### config.mk
export PLATFORM = ihp-sg13g2
export DESIGN_NAME = bcd_display_scan_flat
export DESIGN_NICKNAME = d
export VERILOG_FILES = /design/src/rtl/bcd_display_scan_if.sv /design/src/rtl/bcd_display_scan.sv /design/src/flat_wrapper.sv
export SDC_FILE = /design/constraint.sdc
export NUM_CORES = 1
export LEC_CHECK = 0
export BUFFER_PORTS_ARGS = -buffer_cell sg13g2_buf_2
export CAP_MARGIN = 20
export CORE_MARGIN = 22
export CORE_UTILIZATION = 30
export DETAILED_ROUTE_END_ITERATION = 7
export PLACE_DENSITY = 0.49
export SLEW_MARGIN = 15
export SYNTH_ARGS = -nofsm -noshare
export SYNTH_HDL_FRONTEND = slang
export SYNTH_SLANG_ARGS = --single-unit
export TNS_END_PERCENT = 1
### constraint.sdc
create_clock -name clk -period 3.42 [get_ports clk]
set_input_delay 1.026 -clock clk [delete_from_list [all_inputs] [get_ports clk]]
set_output_delay 1.026 -clock clk [all_outputs]
set_load 0.02 [all_outputs]
### src/rtl/bcd_display_scan_if.sv
// Digit inputs from the stopwatch BCD counter and the scanned seven-segment pins.
// Pure signal bundle: no latency, no backpressure (the display scan free-runs).
interface bcd_display_scan_if;
   logic [2:0] ones;
   logic [3:0] tenths;
   logic [3:0] hundreths;
   logic [3:0] thousandths;
   logic       hold;
   logic [3:0] an;
   logic [6:0] seg;
   logic       dp;
   logic       frame_start;

   modport master (
      output ones, tenths, hundreths, thousandths, hold,
      input  an, seg, dp, frame_start
   );

   modport slave (
      input  ones, tenths, hundreths, thousandths, hold,
      output an, seg, dp, frame_start
   );
endinterface

### src/rtl/bcd_display_scan.sv
// Time-multiplexes a frame-coherent snapshot of four BCD digits onto a 4-digit 7-seg display.
// Outputs are registered, 1 cycle after sel/snapshot; no backpressure, the scan free-runs.
module bcd_display_scan #(
   parameter int SCAN_DIV   = 50000,
   parameter bit ACTIVE_LOW = 1'b1
) (
   input  logic              clk,
   input  logic              rst_n,
   bcd_display_scan_if.slave bus
);
   localparam int               DIV_W    = (SCAN_DIV > 1) ? $clog2(SCAN_DIV) : 1;
   localparam logic [DIV_W-1:0] DIV_LAST = DIV_W'(SCAN_DIV - 1);
   localparam logic             POL      = ACTIVE_LOW;

   logic [DIV_W-1:0] div_cnt;
   logic [1:0]       sel;
   logic [3:0][3:0]  snap;
   logic             tick;
   logic             wrap;
   logic             wrap_q;
   logic [3:0]       an_hi;
   logic [6:0]       seg_hi;
   logic             dp_hi;

   assign tick = (div_cnt == DIV_LAST);
   assign wrap = tick && (sel == 2'd3);

   // Active-high segment pattern, bit 6 = g ... bit 0 = a; non-BCD codes show a dash.
   function automatic logic [6:0] decode(input logic [3:0] v);
      logic [6:0] s;
      case (v)
         4'd0:    s = 7'h3F;
         4'd1:    s = 7'h06;
         4'd2:    s = 7'h5B;
         4'd3:    s = 7'h4F;
         4'd4:    s = 7'h66;
         4'd5:    s = 7'h6D;
         4'd6:    s = 7'h7D;
         4'd7:    s = 7'h07;
         4'd8:    s = 7'h7F;
         4'd9:    s = 7'h6F;
         default: s = 7'h40;
      endcase
      return s;
   endfunction

   always_ff @(posedge clk or negedge rst_n) begin
      if (!rst_n) begin
         div_cnt <= '0;
         sel     <= 2'd0;
         snap    <= '0;
         wrap_q  <= 1'b0;
      end else begin
         div_cnt <= tick ? '0 : div_cnt + 1'b1;
         if (tick)
            sel <= sel + 2'd1;
         // All four digits latch together at the frame wrap so a ripple carry never tears.
         if (wrap && !bus.hold) begin
            snap[0] <= bus.thousandths;
            snap[1] <= bus.hundreths;
            snap[2] <= bus.tenths;
            snap[3] <= {1'b0, bus.ones};
         end
         wrap_q <= wrap;
      end
   end

   always_comb begin
      an_hi  = 4'b0001 << sel;
      seg_hi = decode(snap[sel]);
      dp_hi  = (sel == 2'd3);
   end

   // wrap_q marks the cycle after the wrap, so the pulse lines up with digit 0 of the new frame.
   always_ff @(posedge clk or negedge rst_n) begin
      if (!rst_n) begin
         bus.an          <= {4{POL}};
         bus.seg         <= {7{POL}};
         bus.dp          <= POL;
         bus.frame_start <= 1'b0;
      end else begin
         bus.an          <= an_hi ^ {4{POL}};
         bus.seg         <= seg_hi ^ {7{POL}};
         bus.dp          <= dp_hi ^ POL;
         bus.frame_start <= wrap_q;
      end
   end

   a_an_onehot: assert property (@(posedge clk) disable iff (!rst_n)
                                 $onehot0(bus.an ^ {4{POL}}));
endmodule

### src/flat_wrapper.sv
// flat-port wrapper written by rule: the top's interface ports become plain ports
module bcd_display_scan_flat 
#(
   parameter int SCAN_DIV   = 50000,
   parameter bit ACTIVE_LOW = 1'b1
)
  (clk, rst_n, bus_ones, bus_tenths, bus_hundreths, bus_thousandths, bus_hold, bus_an, bus_seg, bus_dp, bus_frame_start);
  bcd_display_scan_if bus_i ();
  input  logic clk;
  input  logic rst_n;
  input wire logic [$bits(bus_i.ones)-1:0] bus_ones;
  input wire logic [$bits(bus_i.tenths)-1:0] bus_tenths;
  input wire logic [$bits(bus_i.hundreths)-1:0] bus_hundreths;
  input wire logic [$bits(bus_i.thousandths)-1:0] bus_thousandths;
  input wire logic [$bits(bus_i.hold)-1:0] bus_hold;
  output wire logic [$bits(bus_i.an)-1:0] bus_an;
  output wire logic [$bits(bus_i.seg)-1:0] bus_seg;
  output wire logic [$bits(bus_i.dp)-1:0] bus_dp;
  output wire logic [$bits(bus_i.frame_start)-1:0] bus_frame_start;
  assign bus_i.ones = bus_ones;
  assign bus_i.tenths = bus_tenths;
  assign bus_i.hundreths = bus_hundreths;
  assign bus_i.thousandths = bus_thousandths;
  assign bus_i.hold = bus_hold;
  assign bus_an = bus_i.an;
  assign bus_seg = bus_i.seg;
  assign bus_dp = bus_i.dp;
  assign bus_frame_start = bus_i.frame_start;
  bcd_display_scan #(.SCAN_DIV(SCAN_DIV), .ACTIVE_LOW(ACTIVE_LOW)) u_core (.clk(clk), .rst_n(rst_n), .bus(bus_i));
endmodule
### Yosys cells after proc, flatten, opt, wreduce, memory -nomap -nowiden

Memory sizes are Yosys's and may differ from the RTL's.
Index checks and enable logic that the tools add are counted.

| storage, ports and cells | value |
|---|---|
| register bits after elaboration | 47 |
| bits in latches | 0 |
| bits in writable memories | 0 |
| bits in read-only memories | 112 |
| input bits | 18 |
| output and inout port bits | 13 |
| memories | 1 |

Memories:

| name | words | width | read ports | clocked after Yosys merged registers in | write ports | line | text |
|---|---|---|---|---|---|---|---|
| (no name shown) | 16 | 7 | 1 | 0 | 0 | bcd_display_scan.sv:31 | `case (v)` |

| operators by class | value |
|---|---|
| add/sub/neg operators | 2 |
| multipliers | 0 |
| divide/modulo/power cells | 0 |
| $lt $le $gt $ge | 1 |
| equal/unequal tests | 2 |
| shift operators | 1 |
| mux-type cells | 3 |
| bitwise logic cells | 3 |
| reductions and logical operators | 3 |

Operators with widths:

| operator | number |
|---|---|
| adder 16 x 1 -> 16 bit (second input constant) | 1 |
| == test 16 bit (second input constant) | 1 |
| 2-to-1 mux 16 bit | 1 |
| binary-select mux 4 bit (select 2 bit) | 1 |
| inverter 7 bit | 1 |
| 2-to-1 mux 4 bit | 1 |
| inverter 4 bit | 1 |
| left shift 1 x 2 -> 4 bit (first input constant) | 1 |
| < comparator 2 x 3 -> 1 bit (second input constant) | 1 |
| adder 2 x 1 -> 2 bit (second input constant) | 1 |
| == test 2 bit (second input constant) | 1 |
| logical AND 1 bit | 2 |
| logical NOT 1 bit | 1 |
| inverter 1 bit | 1 |

### Longest topological paths before layout

Gate-level depths: netlist (run 1).
An unclocked memory read counts as a cell.

| depth | value |
|---|---|
| word-level depth | 4 |
| depth in mapped cells | 6 |
| gate-level depth less buffers | 4 |

### Worst setup path before layout (run 1)

No wires, ideal clock.

| path | value |
|---|---|
| path kind | input to register |
| from | in bus_hold |
| to | reg u_core.snap[11] (netlist bit) |
| setup time | 118 ps |
| arrival time | 1454 ps |
| data required time | 3302 ps |
| slack | 1848 ps |
| stages on the path | 5 |
| path through | inv_1 > nand4_1 > buf_4 > buf_16 > mux2_1 |

| between the ends | value |
|---|---|
| word-level cells in the longest chain between the ends | 2 |

Ends and longest elaborated chain:

| what | line | text |
|---|---|---|
| from (decl) | flat_wrapper.sv:15 | `input wire logic [$bits(bus_i.hold)-1:0] bus_hold;` |
| logical NOT 1 bit | bcd_display_scan.sv:58 | `if (wrap && !bus.hold) begin` |
| logical AND 1 bit | bcd_display_scan.sv:58 |  |
| to (decl) | bcd_display_scan.sv:17 | `logic [3:0][3:0] snap;` |

No other way between the ends.
A chain may end at the register's enable or synchronous reset.

### Final worst setup path (run 1)

| path | value |
|---|---|
| from | in bus_hold |
| to | reg u_core.snap[1] (netlist bit) |

The elaborated chain is that of the path after synthesis.

==> key figures, run 1 <==
Yosys
  • Compound-Gate Fraction of Synth Area: 0.02383
  • Ys Warns: 1
  • #FFs+latches synth: 46
  • Mapped Cells: ~160
  • Synth unique cells: 28
  • Mux cell area share after synthesis: 0.1133
  • Area contributors post-synth: dfrbpq_1 (62%), mux2_1 (5.5%), xnor2_1 (4.4%)
  • Synth top area share: 0.6170
  • Mean Syn Cell Area: 22.27 sq um
  • Synth area leader: dfrbpq_1
  • Mapped Area: 3652 sq um
  • Simple-Gate Fraction of Synth Area: 0.1287
  • Xor and xnor fraction of the mapped netlist area: 0.06756
  • Post-synthesis sequential area ratio: 0.6170
  • Largest family of logic cells by synthesized area: simple AND/OR/NAND/NOR gates
  • Syn Nets: about 180
  • Most used DFF post-synth: dfrbpq_1

Finish
  • Commonest non-fill, non-tap cell in the layout: dfrbpq_1
  • Share of cells above drive strength 1: 0.2153
  • N_diodes: 0
  • Layout area overhead: 10.88%
  • Final #Nets: 227
  • Most frequent cells in the layout: dfrbpq_1 (46), buf_2 (30), inv_1 (19)
  • Post-Layout Cell Count: approximately 210
  • Post-route cell area: roughly 4000 sq um

Clocking
  • Post-CTS sizing: 0
  • Clock buffers created by TritonCTS: 9
  • Number of H-tree levels: 3
  • CTS clk-pin slew, worst paths: around 40 ps
  • Worst-Skew Late Latency: between 200 and 250 ps
  • Root buffer cell: buf_4
  • Max Root-Sink Buffers: 2
  • Post-CTS Setup Inserts: 0
  • CTS tree: built
  • Hold_buf cts: 0
  • Sink Count: 46

Placement
  • Cell Area, Placed: 3908 sq um
  • Placed wire-length estimate: 4061 microns
  • Post-Place Cells: roughly 200
  • Port Buf Inserts: 30
  • GP Congestion: between 0.5 and 0.6

Drt
  • Drt wl/cell: approximately 25 microns
  • Routed WL: around 5200 microns
  • Routed Antenna Nets: 0
  • DR vias: ~1200
  • Routed vias/inst: slightly below 6
  • 1st-iter DRT viols: slightly below 50
  • DRC Markers: 0
  • 1st-pass router iterations: 3

Die
  • Tap Cells: 0
  • Row Count: 29
  • Starting Density: 0.3031
  • DIE HEIGHT: between 150 and 200 microns
  • Core Region: approximately 12000 sq um
  • I/O pin cnt: 31
  • Die W: roughly 150 microns
  • Die area: approximately 24000 sq um

Timing
  • Fin crit period: ~1900 ps
  • Setup violations, final: 0
  • Max-fanout violation count: 0
  • Relative slew margins: 0.7880
  • Setup TNS: 0 ps
  • FMAX: 0.5208 GHz
  • Final-report max-slew violation count: 0
  • Worst-Margin Slew: 531.5 ps
  • Setup Skew: slightly above 8 ps
  • Final Hold Vio Count: 0
  • RSZ-0062 raised after global routing: false
  • Final period utilization: 0.5614

Critical path
  • Worst EP required: 3530 ps
  • Crit path launch type: input port
  • Critical Setup Path Class: input port to register
  • Worst path slowest cell: nand4_1
  • Arr. time, crit path: a little over 2000 ps
  • CP max stage delay: 430 ps
  • Crit path cell chain: buf_2 > inv_1 > nand4_1 > buf_1 > mux2_2
  • Crit path capture type: register
  • CP max FO: 8

Global route
  • First-pass GRT wire length: 8488 microns
  • Vias in the first global route: ~1300
  • Total track usage: 0.03302
  • Antenna violations before repair: 0
  • Largest net degree at the start of global routing: 9
  • GRT Residual Overflow: 0

Power
  • Total power: 934.4 uW
  • Peak supply drop: roughly 860 uV
  • Cell Pwr Density: between 200 and 250 nW/um^2
  • LEAKAGE: between 500 and 600 nW

Worst hold path
  • Worst hold path class: register to register

Flow run
  • Max Cap Viol: 0

Status
  • Status: finished, final reports clean
routing by layer:
layer   GRT usage  wire length, microns  share of wire  up-vias
Metal5          0                     0              0        -
Metal4          0                     0              0        0
Metal3    0.05342                  2311           0.44        0
Metal2    0.08191                  2932           0.56      525
Metal1          -                     -              -      682
report_power, final:
group / internal (mW) / switching [mW]
Clock: 0.0983 / 0.112
Combinational: 0.00610 / 0.00889
Sequential: 0.709 / 0
Total: 0.813 / 0.121
synthesized netlist by cell type, types with 4 or more instances:
library cell and n:
xnor2_1 11, xor2_1 6, nor2_1 11, dfrbpq_1 46, inv_1 17, nand2_1 7
buf_1 4, mux2_1 11, nand3_1 4, nand4_1 5, mux2_2 5, nor3_1 5
nor2b_1 5
layout make-up:
class / count / area (sq um)
fill: 781 / 8000
multi-input combinational: 95 / 1217
clock inverter: 2 / 10.89
sequential: 46 / 2253
inverter: 17 / 92.53
timing repair buffer: 40 / 344.7
clock buffer: 9 / 130.6
critical path: cells and delay by family:
family                 cells  cell delay (ps)
buffers and inverters      3              390
and+or+nand+nor            1              430
muxes                      1              180
final timing paths:
check | start | end | depth (start not counted) | slack (ps)
worst max-delay path | bus_hold | u_core.snap[1] | 5 | 1500
worst min-delay path | u_core.wrap_q | u_core.bus.frame_start | 0 | 200
worst max register to register | u_core.div_cnt[0] | u_core.snap[1] | 5 | 1500
worst min register to register | u_core.wrap_q | u_core.bus.frame_start | 0 | 200
max in group asynchronous | rst_n | u_core.div_cnt[8] | 3 | 1890
min in group asynchronous | rst_n | u_core.snap[7] | 1 | 1010
cells by family (layout without fill, tap and decap cells):
| group | after synthesis | in the layout |
|---|---|---|
| and+or+nand+nor | 51 | 51 |
| DFF | 46 | 46 |
| buffers and inverters | 23 | 68 |
| muxes | 19 | 19 |
| xor gates and xnor gates | 17 | 17 |
| AOI/OAI and AO/OA | 8 | 8 |
through the flow:
stage	util	hold slack (ps)	setup slack (ps)
final	0.3361	195.8	1500
after global routing	0.3361	203.8	1296
after CTS	0.3361	197.6	1438
after detailed placement	0.3243	186.2	1227
after global placement	0.3243	184.9	1212
after floorplan	-	183.6	1848
flip-flops by register name (all words and copies together), names as in the netlist:
name	flops
u_core.bus.seg	7
u_core.bus.frame_start	1
u_core.snap	15
u_core.div_cnt	16
u_core.wrap_q	1
u_core.bus.an	4
u_core.sel	2
No activity file was read; power rests on OpenSTA's default activity.
==> run 2: changes to the inputs <==
- clock period: 3.42 -> 1.8 ns (I/O delays scaled with it)
==> run 2 against run 1 <==
Core utilization is 0.30 points higher. Clock-buffer cell count stayed put. Via count is 1.4% higher. First-iteration DRC count is 2.0% lower. Non-clock buffer count is 4 higher. Global-route usage hardly changed. Setup slack worse by 1100 ps. Highest routed layer is now Metal4.
==> key figures, run 2 (same netlist as run 1, synthesis figures left out) <==
Die
  • Die area: 23820 sq um (unchanged)
  • Die W: 154.3 microns (unchanged)
  • Core Region: 12050 sq um (unchanged)
  • DIE HEIGHT: 154.3 microns (unchanged)
  • Tap Cells: 0 (unchanged)
  • Row Count: 29 (unchanged)
  • I/O pin cnt: 31 (unchanged)
  • Starting Density: 0.3031 (unchanged)

Finish
  • Largest regs: u_core.div_cnt: 16 flops, u_core.snap: 15 flops, u_core.bus.seg: 7 flops
  • Largest register FFs: 16 (unchanged)
  • Commonest non-fill, non-tap cell in the layout: dfrbpq_1
  • Biggest register: u_core.div_cnt
  • Final #Nets: 231 (+1.8%)
  • Layout area overhead: 11.87%
  • Share of cells above drive strength 1: 0.2160 (+0.0006514)
  • Fill count: 774 (-0.90%)
  • Most frequent cells in the layout: dfrbpq_1 (46), buf_2 (30), inv_1 (19)
  • N_diodes: 0 (unchanged)
  • Area of the multi-input gates: 1217 sq um (unchanged)
  • Register area: 2253 sq um (unchanged)

Global route
  • First-pass GRT wire length: 8244 microns (-2.9%)
  • Total track usage: 0.03259 (-0.0004211)
  • GRT Residual Overflow: 0 (unchanged)
  • Largest net degree at the start of global routing: 9 (unchanged)
  • Vias in the first global route: 1328 (-0.67%)
  • Antenna violations before repair: 0 (unchanged)

Power
  • Peak supply drop: 3504 uV (+310%)
  • Switching share of power: 0.1288 (-0.0004506)
  • Cell Pwr Density: 434.3 nW/um^2 (+88%)
  • Total power: 1.775 mW (+90%)
  • Sequential fraction of design power: 0.759 (about the same)
  • Clock network power share: 0.225 (about the same)
  • Sw Pwr: 228.6 uW (+89%)
  • Comb pwr share: 0.017 (about the same)
  • Int Power: 1.546 mW (+90%)
  • LEAKAGE: 514.7 nW (-0.42%)

Timing
  • RSZ-0062 raised after global routing: false
  • Relative slew margins: 0.8668 (+0.07882)
  • Setup TNS: 0 ps (unchanged)
  • Final period utilization: 0.8016
  • Fin crit period: between 1000 and 1500 ps
  • Final-report max-slew violation count: 0 (unchanged)
  • Max-fanout violation count: 0 (unchanged)
  • FMAX: 0.6931 GHz
  • Hold slack: 198.4 ps (+2.625 ps)
  • Setup violations, final: 0 (unchanged)
  • Worst-Margin Slew: 333.9 ps (-197.6 ps)
  • Final Hold Vio Count: 0 (unchanged)
  • Setup Skew: 3.915 ps (-4.267 ps)

Flow run
  • Max Cap Viol: 0 (unchanged)

Clocking
  • Clock buffers created by TritonCTS: 9 (unchanged)
  • Post-CTS Setup Inserts: 0 (unchanged)
  • Max Root-Sink Buffers: 2 (unchanged)
  • Sink Count: 46 (unchanged)
  • Worst-Skew Late Latency: 230 ps (about the same)
  • Hold_buf cts: 0 (unchanged)
  • CTS clk-pin slew, worst paths: 40 ps (about the same)
  • Post-CTS sizing: 0 (unchanged)
  • Number of H-tree levels: 3 (unchanged)
  • Root buffer cell: buf_4
  • CTS tree: built

Critical path
  • Critical Setup Path Class: register to register
  • Worst EP required: 1920 ps (-1610 ps)
  • Cell repeated most along the worst path: nand4_1
  • Crit path capture type: register
  • Crit path launch type: register
  • Arr. time, crit path: 1560 ps (-470 ps)
  • Worst path slowest cell: nand4_1
  • CP max stage delay: 350 ps (-80 ps)
  • Worst reg2reg setup slack: 360 ps (-1140 ps)
  • CP max FO: 6 (-2)
  • Crit path cell chain: nand4_1 > nor4_2 > nand4_1 > buf_1 > mux2_2

Status
  • Status: finished, final reports clean

Placement
  • Port Buf Inserts: 30 (unchanged)
  • GP Congestion: 0.5184 (+0.68%)
  • Placed wire-length estimate: 4103 microns (+1.0%)

Drt
  • DR vias: 1224 (+1.4%)
  • Drt wl/cell: 24.58 microns (-2.0%)
  • Routed WL: 5235 microns (-0.15%)
  • 1st-pass router iterations: 4 (+1)
  • DRC Markers: 0 (unchanged)
  • Routed vias/inst: 5.746 (-0.50%)
  • Routed Antenna Nets: 0 (unchanged)
  • 1st-iter DRT viols: 48 (-2.0%)

Worst hold path
  • Worst hold path class: register to register
-- run 2: worst max-delay path: cells and delay by family (launching register included) --
| kind | cells | cell delay [ps] |
|---|---|---|
| flops | 1 | 240 |
| buf+inv | 1 | 190 |
| simple gates | 3 | 740 |
| mux | 1 | 160 |
-- run 2: power by group through the flow --
stage | combinational [mW] | clock (mW) | sequential [mW]
global placement | 0.0306 | 0 | 1.36
global route | 0.0329 | 0.450 | 1.34
floorplan | 0.000222 | 0 | 1.36
CTS | 0.0304 | 0.412 | 1.35
detailed placement | 0.0306 | 0 | 1.36
finish | 0.0295 | 0.399 | 1.35
-- run 2: layout make-up --
class	instances	area share
Sequential cell	46	0.5515
Clock inverter	2	0.002664
Clock buffer	9	0.03197
Multi-Input combinational cell	95	0.2980
Timing Repair Buffer	44	0.09325
Inverter	17	0.02265
-- run 2: layer usage --
metal / up-vias / wire, microns / GRT usage
Metal5: - / 0 / 0
Metal4: 0 / 19 / 0
Metal3: 8 / 2290 / 0.05121
Metal2: 531 / 2925 / 0.08288
Metal1: 685 / - / -
-- run 2: metrics by stage --
step                      worst slack (ps)    util  instances  cell area [sq um]
after floorplan                      556.2       -        164               3652
after global placement               343.3  0.3274        202               3945
after detailed placement             319.0  0.3274        202               3945
after CTS                            307.4  0.3391        213               4086
after global routing                 214.1  0.3391        213               4086
final                                357.1  0.3391        213               4086
-- run 2: path summary, 6_finish.rpt --
kind                                         from                endpoint  cells after the start
worst max-delay path            u_core.div_cnt[0]          u_core.snap[0]                      5
worst min-delay path                u_core.wrap_q  u_core.bus.frame_start                      0
worst max register to register  u_core.div_cnt[0]          u_core.snap[0]                      5
worst min register to register      u_core.wrap_q  u_core.bus.frame_start                      0
max in group asynchronous                   rst_n       u_core.bus.seg[0]                      3
min in group asynchronous                   rst_n       u_core.div_cnt[2]                      1
